===== src/rtl/hc194_seq_ctrl.sv =====
// Command sequencer that drives a 74HC194-style 4-bit universal shift register.
// Optional readback checker: define HC194_SEQ_CTRL_CHECK_EN.
//
// state | meaning
// IDLE  | ready for a command, shift register held
// RUN   | mode of latched op on s_out, rem cycles remaining
// DONE  | one-cycle completion pulse, shift register held
module hc194_seq_ctrl #(
    parameter int CNT_W = 4
) (
    input  logic             CP,
    input  logic             MR,
    input  logic             cmd_valid,
    output logic             cmd_ready,
    input  logic [2:0]       cmd_op,
    input  logic [0:3]       cmd_data,
    input  logic             cmd_fill,
    input  logic [CNT_W-1:0] cmd_cnt,
    input  logic [0:3]       q_in,
    output logic [1:0]       s_out,
    output logic [0:3]       d_out,
    output logic             dsr_out,
    output logic             dsl_out,
    output logic             busy,
    output logic             done,
    output logic             err
);

    typedef enum logic [1:0] {IDLE, RUN, DONE} state_t;

    localparam logic [2:0] OP_LOAD  = 3'b000;
    localparam logic [2:0] OP_SHR   = 3'b001;
    localparam logic [2:0] OP_SHL   = 3'b010;
    localparam logic [2:0] OP_ROR   = 3'b011;
    localparam logic [2:0] OP_ROL   = 3'b100;
    localparam logic [2:0] OP_CLEAR = 3'b101;

    state_t           state_q, state_nx;
    logic [2:0]       op_q, op_nx;
    logic [0:3]       data_q, data_nx;
    logic             fill_q, fill_nx;
    logic [CNT_W-1:0] rem_q, rem_nx;
    logic [1:0]       s_q, s_nx;
    logic [0:3]       d_q, d_nx;
    logic             dsr_q, dsr_nx;
    logic             dsl_q, dsl_nx;

    always_comb begin
        state_nx = state_q;
        op_nx    = op_q;
        data_nx  = data_q;
        fill_nx  = fill_q;
        rem_nx   = rem_q;
        case (state_q)
            IDLE: begin
                if (cmd_valid) begin
                    op_nx   = cmd_op;
                    data_nx = cmd_data;
                    fill_nx = cmd_fill;
                    case (cmd_op)
                        OP_LOAD, OP_CLEAR: begin
                            rem_nx   = CNT_W'(1);
                            state_nx = RUN;
                        end
                        OP_SHR, OP_SHL, OP_ROR, OP_ROL: begin
                            rem_nx   = cmd_cnt;
                            state_nx = (cmd_cnt == '0) ? DONE : RUN;
                        end
                        default: begin
                            rem_nx   = '0;
                            state_nx = DONE;
                        end
                    endcase
                end
            end
            RUN: begin
                rem_nx = rem_q - 1'b1;
                if (rem_q == CNT_W'(1)) state_nx = DONE;
            end
            default: state_nx = IDLE;
        endcase

        // Mode outputs are registered, so they are decoded from the next state.
        s_nx   = 2'b00;
        d_nx   = 4'b0000;
        dsr_nx = 1'b0;
        dsl_nx = 1'b0;
        if (state_nx == RUN) begin
            case (op_nx)
                OP_LOAD: begin
                    s_nx = 2'b11;
                    d_nx = data_nx;
                end
                OP_CLEAR: s_nx = 2'b11;
                OP_SHR: begin
                    s_nx   = 2'b01;
                    dsr_nx = fill_nx;
                end
                OP_SHL: begin
                    s_nx   = 2'b10;
                    dsl_nx = fill_nx;
                end
                OP_ROR:  s_nx = 2'b01;
                OP_ROL:  s_nx = 2'b10;
                default: s_nx = 2'b00;
            endcase
        end
    end

    always_ff @(posedge CP) begin
        if (MR) begin
            state_q <= IDLE;
            op_q    <= '0;
            data_q  <= '0;
            fill_q  <= 1'b0;
            rem_q   <= '0;
            s_q     <= 2'b00;
            d_q     <= '0;
            dsr_q   <= 1'b0;
            dsl_q   <= 1'b0;
        end else begin
            state_q <= state_nx;
            op_q    <= op_nx;
            data_q  <= data_nx;
            fill_q  <= fill_nx;
            rem_q   <= rem_nx;
            s_q     <= s_nx;
            d_q     <= d_nx;
            dsr_q   <= dsr_nx;
            dsl_q   <= dsl_nx;
        end
    end

    assign cmd_ready = (state_q == IDLE);
    assign busy      = (state_q != IDLE);
    assign done      = (state_q == DONE);
    assign s_out     = s_q;
    assign d_out     = d_q;
    // Rotates close the loop through the live Q, so these paths stay combinational.
    assign dsr_out   = (state_q == RUN && op_q == OP_ROR) ? q_in[3] : dsr_q;
    assign dsl_out   = (state_q == RUN && op_q == OP_ROL) ? q_in[0] : dsl_q;

`ifdef HC194_SEQ_CTRL_CHECK_EN
    logic [0:3] model_q;
    logic       err_q;

    always_ff @(posedge CP) begin
        if (MR) begin
            model_q <= '0;
            err_q   <= 1'b0;
        end else begin
            if (state_q == RUN) begin
                case (s_q)
                    2'b11: model_q <= d_q;
                    2'b01: model_q <= {((op_q == OP_ROR) ? model_q[3] : dsr_q), model_q[0:2]};
                    2'b10: model_q <= {model_q[1:3], ((op_q == OP_ROL) ? model_q[0] : dsl_q)};
                    default: model_q <= model_q;
                endcase
            end
            if (state_q == DONE && q_in != model_q) err_q <= 1'b1;
        end
    end

    assign err = err_q;
`else
    assign err = 1'b0;
`endif

endmodule

===== config.mk =====
export PLATFORM = ihp-sg13g2
export DESIGN_NAME = hc194_seq_ctrl
export DESIGN_NICKNAME = d
export VERILOG_FILES = /design/src/rtl/hc194_seq_ctrl.sv
export SDC_FILE = /design/constraint.sdc
export NUM_CORES = 1
export LEC_CHECK = 0
export BUFFER_PORTS_ARGS = -buffer_cell sg13g2_buf_2
export CAP_MARGIN = 10
export CORE_MARGIN = 35
export CORE_UTILIZATION = 55
export CTS_CLUSTER_DIAMETER = 40
export DETAILED_ROUTE_END_ITERATION = 8
export PLACE_DENSITY = 0.88
export SYNTH_ARGS = -nofsm -noshare
export SYNTH_HDL_FRONTEND = slang
export SYNTH_SLANG_ARGS = --single-unit

===== constraint.sdc =====
create_clock -name CP -period 2.2 [get_ports CP]
set_clock_uncertainty 0.2 [all_clocks]
set_input_delay 0 -clock CP [delete_from_list [all_inputs] [get_ports CP]]
set_output_delay 0 -clock CP [all_outputs]
set_load 0.03 [all_outputs]

== After elaboration in Yosys (flattened, before gate mapping) ==
Cells that the tools add are included.

* Logic and storage cells: 66
* Register bits: 22
* Output and inout bits: 12
* Input port bits: 19

* $add $sub $neg: 1
* Equal/unequal tests: 17
* Bitwise operators: 4
* Muxes and demuxes: 17
* Reductions and logical operators: 18

{| class="wikitable"
|+ Operator list
! operator !! number
|-
| 4-bit case mux with 2 select lines || 2
|-
| 3-bit by 2-bit == test with 1-bit output, second input constant || 5
|-
| 3-bit == test, second input constant || 5
|-
| 4-bit 2-to-1 mux || 3
|-
| 2-bit OR reduction || 5
|-
| 3-bit OR reduction || 3
|-
| 2-bit case mux with 2 select lines || 2
|-
| 3-bit by 1-bit == test with 1-bit output, second input constant || 2
|-
| 3-bit zero test || 2
|-
| 2-bit 2-to-1 mux || 3
|-
| 3-bit 2-to-1 mux || 2
|-
| 2-bit case mux with 3 select lines || 1
|-
| 2-bit by 1-bit == test with 1-bit output, second input constant || 2
|-
| 4-bit by 1-bit == test with 1-bit output, second input constant || 1
|-
| 4-bit zero test || 1
|-
| 1-bit 2-to-1 mux || 4
|-
| 1-bit NOT || 4
|-
| 2-bit nonzero test || 2
|-
| 4-bit OR reduction || 1
|-
| 4-bit by 1-bit subtractor with 4-bit output, second input constant || 1
|-
| 2-bit == test, second input constant || 1
|-
| 1-bit logical AND || 2
|-
| 2-bit zero test || 1
|-
| 2-bit != test, second input constant || 1
|-
| 2-bit AND reduction || 1
|}

== Logic depth before layout (Yosys ltp) ==
Gate-level depths: netlist of run 1.

* Depth after elaboration: 8
* Gate-level depth with buffers: 6
* Depth with buffers taken out: 6

== Worst setup path after synthesis of run 1 ==
OpenSTA, ideal clock, no wires.

* Kind: reg-to-reg
* Start: register state_q[0]
* End: register dsr_q
* Period minus slack after synthesis: 1314 ps
* Arrival: 994 ps
* Stages on the path, launching flop included: 6
* Path buffers: 0
* Setup slack: 886 ps
* Data required time: 1880 ps
* Library setup time: 120 ps
* Cell sequence: dfrbpq_1 -> nor2_2 -> inv_2 -> nor2_2 -> mux2_1 -> and4_1

* Word-level cells in the longest chain between the ends: 5
* Elaborated cells on any way between the ends: 12
* Classes of those cells: eq/ne (3); mux (5); bitwise (2); reduce/logical (2)

{| class="wikitable"
|+ Ends and longest elaborated chain
! element !! RTL line !! text
|-
| start: declaration || 38 || <nowiki>state_t state_q, state_nx;</nowiki>
|-
| start signal: assignment || 122 || <nowiki>state_q <= state_nx;</nowiki>
|-
| 2-bit zero test (*) || -- ||
|-
| via cmd_ready || 14 || <nowiki>output logic cmd_ready,</nowiki>
|-
| 2-bit case mux with 2 select lines or 3-bit 2-to-1 mux (tied branches) || 54 || <nowiki>case (state_q)</nowiki>
|-
| 2-bit by 1-bit == test with 1-bit output or 3-bit by 1-bit == test with 1-bit output (tied branches) || 88, 89 ||
|-
| 1-bit NOT (no line) || -- ||
|-
| 3-bit OR reduction (no line) || -- ||
|-
| end signal: assignment || 129 || <nowiki>dsr_q <= dsr_nx;</nowiki>
|-
| end: declaration || 45 || <nowiki>logic dsr_q, dsr_nx;</nowiki>
|}

Mark *: on every way through the listed nets, which the timed path passes. The rest lies on a longest branch.
A chain may end at the register's enable or synchronous reset.

== Worst setup path after layout of run 1 ==
* Start: register state_q[0]
* End: register dsl_q

* Word-level cells in the longest chain between the ends: 5
* Elaborated cells on any way between the ends: 12
* Classes of those cells: eq/ne (3); mux (5); bitwise (2); reduce/logical (2)

{| class="wikitable"
|+ Ends and longest elaborated chain
! element !! RTL line !! text
|-
| 2-bit by 1-bit == test with 1-bit output, or another cell as far along || 54 ||
|-
| 2-bit case mux with 2 select lines or 3-bit 2-to-1 mux (tied branches) || 54 ||
|-
| 2-bit by 1-bit == test with 1-bit output or 3-bit by 2-bit == test with 1-bit output (tied branches) || 88, 89 ||
|-
| 1-bit NOT (no line) || -- ||
|-
| 3-bit OR reduction (no line) || -- ||
|-
| end signal: assignment || 130 || <nowiki>dsl_q <= dsl_nx;</nowiki>
|-
| end: declaration || 46 || <nowiki>logic dsl_q, dsl_nx;</nowiki>
|}

Several ways; a longest one is shown, not always the timed one.

==> impl_metrics.tcl, run 1 <==
set metrics [dict create \
    grt_first_pass_wirelength_mm 8.14 \
    numCtsBuffers 5 \
    rsz0062_at_grt "no" \
    finalCriticalPeriod_ns 2.04 \
    vias 1186 \
    rr_endpoint "dsl_q" \
    syn_inst 127 \
    route.detailed.wl_per_inst_um 27.0 \
    io_buffers 27 \
    cts_tree "built" \
    postCtsSetupBuffers 0 \
    clk_pin_slew_ns 0.07 \
    ir_worst_vdd_mv 2.44 \
    drtIter0Drc 106 \
    tightest_slew_ns 0.229 \
    ys_seq_area_share_pct 49.9 \
    well_tap_count 0 \
    route.metal3.wl_mm 2.02 \
    r2r_slack_ns 0.16 \
    fmax_mhz 489 \
    worstSetupStartpointType "flip-flop" \
    netlist_area_um2 2160 \
    multiInputGateArea_um2 983 \
    clockBufferDepth 2 \
    worstRegToRegCells 9 \
    area_growth_pct 37.8 \
    fin_ws_ns 0.157 \
    avgSynthCellArea_um2 17.0 \
    cp_max_fo 7 \
    hp-class "input port to primary output" \
    p_leak_uw 0.0568 \
    dieArea_um2 17600 \
    synth_cell_types 30 \
    gr-total-overflow 0 \
    drc 0 \
    n_fill_cell 136 \
    crit_arrival_ns 1.93 \
    dieHeight_um 133 \
    drive_gt1_share_pct 21.6 \
    ys_ff_latch 22 \
    critPathRequiredTime_ns 2.09 \
    ant_nets 0 \
    fin_util_pct 84.1 \
    metal4_length_um 339 \
    cap_violations 0 \
    setup.worst_path.class "flip-flop to flip-flop" \
    dpl.hpwl_mm 3.92 \
    post-place-cells 175 \
    fin_nets 223 \
    grt_max_degree 9 \
    initial_utilization_pct 61.0 \
    dpl_worst_slack_ns 0.862 \
    routed_wl_mm 5.51 \
    min_to "dsr_out" \
    htree_num_levels 2 \
    fp.dieW_um 133 \
    clock_latency_ns 0.21 \
    maxSlewViolCount 0 \
    vias_per_cell 5.81 \
    yosys_warnings 1 \
    setup_viol 0 \
    drtPass1Iterations 4 \
    antenna_found_initial 0 \
    whs_ns 0.0539 \
    rr_startpoint "state_q[0]" \
    status "complete, no violations" \
    wl_metal2_mm 3.15 \
    gp_congestion 0.512 \
    drv_fanout 0 \
    final_cells 204 \
    core_area_um2 3540 \
    seq_area_um2 1080 \
    cts_root_buf "buf_2" \
    ios 31 \
    slew-limit-headroom_pct 90.9 \
    power_density_nw_per_um2 313 \
    min_period_over_period_pct 92.9 \
    row_count 15 \
    worstHoldStart "q_in[3]" \
    end_kind "flip-flop" \
    hold_viol_final 0 \
    clock_sinks 22 \
    min_delay_path_depth 3 \
    grt_pass1_vias 1136 \
    n_antenna_cell 0 \
    setup_tns_ns 0 \
    grt_usage_pct 4.27 \
]
==> Yosys cell counts <==
library cell	count	area [um^2]
a21o_1	2	25.4
mux2_2	1	20.0
a22oi_1	1	10.8
nor2_1	13	94.3
and4_1	1	14.5
and2_1	5	45.4
and3_1	5	63.5
tiehi	1	7.26
mux2_1	12	218
dfrbpq_1	22	1080
a21oi_2	1	14.5
nand2_1	3	21.8
nand2b_1	2	18.1
xnor2_1	1	14.5
tielo	1	7.26
inv_2	2	14.5
o21ai_1	6	54.4
nor3_1	4	36.3
or2_1	1	9.07
nor2_2	4	43.5
nand2_2	1	10.9
nor4_1	4	43.5
a21oi_1	8	72.6
nor2b_1	5	45.4
inv_1	10	54.4
nand3_1	4	36.3
nor2b_2	1	12.7
a221oi_1	3	43.5
buf_1	2	14.5
or4_1	1	14.5
==> repair_timing <==
item | in CTS | in global routing
hold buffers | 22 | 0
gates resized for setup | 0 | 2
endpoints found under the hold margin | 22 | 0
endpoints found under the setup margin | 0 | 1
==> worst max-delay path by stage <==
stage | from | cells past startpoint | end
finish | state_q[0] | 9 | dsl_q
global route | state_q[0] | 9 | dsl_q
CTS | state_q[0] | 9 | dsl_q
detailed placement | state_q[0] | 7 | dsl_q
global placement | state_q[0] | 6 | dsr_q
floorplan | state_q[0] | 5 | dsr_q
==> area by class of cell <==
class | instances | share of cell area, %
clock inverters | 2 | 0.366
flip-flops and latches | 22 | 36.3
inverters | 12 | 2.32
clock buffers | 5 | 1.52
tie cells | 23 | 5.61
multi-input cells | 89 | 33.0
repair buffers | 51 | 20.9
==> through the flow <==
stage / cell area, um^2 / total power, uW
2_1_floorplan: 2310 / 717
3_3_place_gp: 2560 / 761
3_5_place_dp: 2560 / 771
4_1_cts: 2970 / 926
5_1_grt: 2980 / 968
6_report: 2980 / 933
==> state kept, by name, indices dropped and copies added, names as in the netlist <==
signal,flops
dsr_q,1
fill_q,1
data_q,4
d_out,4
dsl_q,1
state_q,2
rem_q,4
op_q,3
s_out,2
==> cell usage in the layout, fill, tap and decap left out, drive strengths merged <==
master / count
nand2: 4
nor4: 4
dlygate4sd3: 22
a22oi: 1
or2: 1
dfrbpq: 22
buf: 34
xnor2: 1
or4: 1
nor3: 4
and4: 1
a21oi: 9
nor2b: 6
nand2b: 2
and3: 5
o21ai: 6
and2: 5
inv: 14
tiehi: 22
a21o: 2
mux2: 13
a221oi: 3
nor2: 17
tielo: 1
nand3: 4
==> where the power goes <==
part | switching (uW) | internal, uW
logic | 101 | 97.0
clock network | 87.7 | 48.2
registers | 19.3 | 580
==> worst max-delay path, cell delays in order, from the launching register on <==
cell and delay (ns):
dfrbpq_2 0.24, nor2_2 0.11, inv_2 0.05, nor2_2 0.13, buf_2 0.16, nand3_1 0.09
dlygate4sd3_1 0.39, and2_1 0.08, nor4_1 0.09, dlygate4sd3_1 0.39
==> routing by layer <==
| metal | share of wire [%] | up-vias | GRT usage [%] |
|---|---|---|---|
| Metal5 | 0 | - | 0 |
| Metal4 | 6.2 | 0 | 0.277 |
| Metal3 | 37 | 52 | 5.62 |
| Metal2 | 57 | 550 | 11.9 |
| Metal1 | - | 584 | - |
==> cell families after synthesis <==
group | share of synthesized area (%)
mux | 11.0
simple gates | 23.6
compound gates | 10.3
flops | 49.9
buf+inv | 3.87
other cells | 0.672
xor+xnor | 0.672
Note: power is estimated with default switching activity, not from simulation.
==> inputs of run 2 (changes only) <==
--- a/config.mk
+++ b/config.mk
@@ -5,7 +5,8 @@
 export SDC_FILE = /design/constraint.sdc
 export NUM_CORES = 1
 export LEC_CHECK = 0
-export BUFFER_PORTS_ARGS = -buffer_cell sg13g2_buf_2
+export ABC_CLOCK_PERIOD_IN_PS = 2200
+export BUFFER_PORTS_ARGS = -buffer_cell sg13g2_buf_4
 export CAP_MARGIN = 10
 export CORE_MARGIN = 35
 export CORE_UTILIZATION = 55
==> run 2 against run 1 <==
  * Combinational power increased by 16%
  * Global-route usage increased by 0.54 points
  * First-iteration DRC count increased by 37%
  * Non-clock buffer count increased by 4
  * Design area increased by 7.0%
  * Worst hold slack improved by 0.0014 ns
  * Sequential cell count unchanged
  * Largest cell class unchanged
  * Clock power about the same
  * Critical endpoint unchanged
  * Highest routed layer is now Metal5
  * Critical path type unchanged
  * Core utilization increased by 5.9 points
==> impl_metrics.tcl, run 2 (synthesis gave the netlist of run 1 again) <==
set metrics [dict create \
    cp.depth 8 \
    comb_power_share_pct 23.9 \
    worstRegToRegCells 8 \
    io_buffers 27 \
    r2r_slack_ns 0.11 \
    numCtsBuffers 5 \
    min_period_over_period_pct 95.0 \
    clk_pin_slew_ns 0.07 \
    vias 1271 \
    grt_usage_pct 4.82 \
    hp-class "input port to primary output" \
    drc 0 \
    rr_startpoint "state_q[0]" \
    setup_viol 0 \
    grt_pass1_vias 1224 \
    critPathBufInv 3 \
    clock_sinks 22 \
    fin_util_pct 90.0 \
    placed_cell_area_um2 2700 \
    slowest_delay_ns 0.44 \
    clock_latency_ns 0.20 \
    area_growth_pct 47.5 \
    fmax_mhz 478 \
    p_sw_uw 217 \
    grt_max_degree 9 \
    end_kind "flip-flop" \
    ios 31 \
    p_leak_uw 0.0531 \
    drive_gt1_share_pct 20.2 \
    dieArea_um2 17600 \
    core_area_um2 3540 \
    clockBufferDepth 2 \
    rr_endpoint "dsl_q" \
    cp_max_fo 7 \
    final_common_cell "buf_4" \
    fp.dieW_um 133 \
    busiest_layer "Metal2" \
    ant_nets 0 \
    n_antenna_cell 0 \
    routed_wl_mm 6.20 \
    hold_viol_final 0 \
    dieHeight_um 133 \
    status "complete, no violations" \
    row_count 15 \
    ir_worst_vdd_mv 2.30 \
    fin_nets 227 \
    p_int_uw 747 \
    finalCriticalPeriod_ns 2.09 \
    dpl.hpwl_mm 3.97 \
    crit_arrival_ns 1.97 \
    htree_num_levels 2 \
    antenna_found_initial 0 \
    worst_path_max_delay_cell "dlygate4sd3_1" \
    setup_tns_ns 0 \
    drtPass1Iterations 4 \
    vias_per_cell 6.11 \
    critPathTopFamily "buffers and inverters" \
    maxSlewViolCount 0 \
    grtUsagemetal2_pct 13.1 \
    total_power_uw 964 \
    setup.worst_path.class "flip-flop to flip-flop" \
    rsz0062_at_grt "no" \
    cts_root_buf "buf_2" \
    gr-total-overflow 0 \
    power_density_nw_per_um2 303 \
    pwr-share-seq_pct 62.2 \
    gp_congestion 0.500 \
    grt_first_pass_wirelength_mm 9.25 \
    worstSetupStartpointType "flip-flop" \
    swShare_pct 22.5 \
    critPathCapture "dsl_q" \
    critPathRequiredTime_ns 2.08 \
    drv_fanout 0 \
    crit_start "state_q[0]" \
    grtUsagemetal4_pct 0.403 \
    drtIter0Drc 145 \
    initial_utilization_pct 61.0 \
    well_tap_count 0 \
    path_cells "nor2_2, inv_2, nor2_2, nand3_1, dlygate4sd3_1, and2_1, nor4_1, dlygate4sd3_1" \
    cap_violations 0 \
    final_cell_mix "buf_4, dlygate4sd3_1, dfrbpq_1, tiehi, nor2_1" \
    fin_area_um2 3180 \
    tightest_slew_ns 0.264 \
    route.detailed.wl_per_inst_um 29.8 \
    cts_tree "built" \
    slew-limit-headroom_pct 89.5 \
    worstHoldStart "q_in[0]" \
    pwr-share-clk_pct 13.9 \
    grt_use_metal3_pct 6.48 \
]
[run 2: cell types whose count changed in the layout (fill, tap and decap cells not counted), sizes merged]
cell,previous run,this run
dlygate4sd3,22,26
[run 2: area by class of cell]
type                            count  area [um^2]
Clock buffer                        5         45.4
Clock inverter                      2         10.9
Fill cell                         100          354
Inverter                           12         68.9
Multi-Input combinational cell     89          983
Sequential cell                    22         1080
Tie cell                           23          167
Timing Repair Buffer               55          831
[run 2: metal layers]
metal	up-vias	routed length, um
Metal1	593	-
Metal2	580	3230
Metal3	96	2270
Metal4	2	689
Metal5	-	5
[run 2: stage by stage]
| step | std cells | hold slack [ns] | worst slack (ns) |
|---|---|---|---|
| floorplan | 148 | -0.0836 | 0.886 |
| detailed placement | 175 | 0.0290 | 0.840 |
| global route | 208 | 0.0626 | 0.0582 |
| global placement | 175 | 0.0203 | 0.884 |
| finish | 208 | 0.0553 | 0.110 |
| CTS | 208 | 0.0603 | 0.262 |
[run 2: how the worst min path moves through the flow]
stage	endpoint	slack, ns	depth (start not counted)
2_1_floorplan	rem_q[2]	-0.08	2
3_3_place_gp	rem_q[2]	0.02	3
3_5_place_dp	rem_q[1]	0.03	3
4_1_cts	dsl_out	0.06	3
5_1_grt	dsr_out	0.06	3
6_report	dsl_out	0.06	3
[run 2: what timing repair did]
action | in CTS | in global routing
setup endpoints to repair | 0 | 0
endpoints found under the hold margin | 22 | 0
setup buffers | 0 | 0
resized for setup | 0 | 0
hold buffers | 26 | 0
[run 2: tightest hold or removal path: stages]
cell	delay, ns
buf_4	0.06
mux2_1	0.11
buf_4	0.09
[run 2: power by group through the flow]
stage	Combinational (uW)	Clock, uW	Sequential (uW)
6_report	230	134	600
5_1_grt	246	152	601
2_1_floorplan	108	0	610
3_3_place_gp	168	0	606
4_1_cts	217	130	598
3_5_place_dp	177	0	608
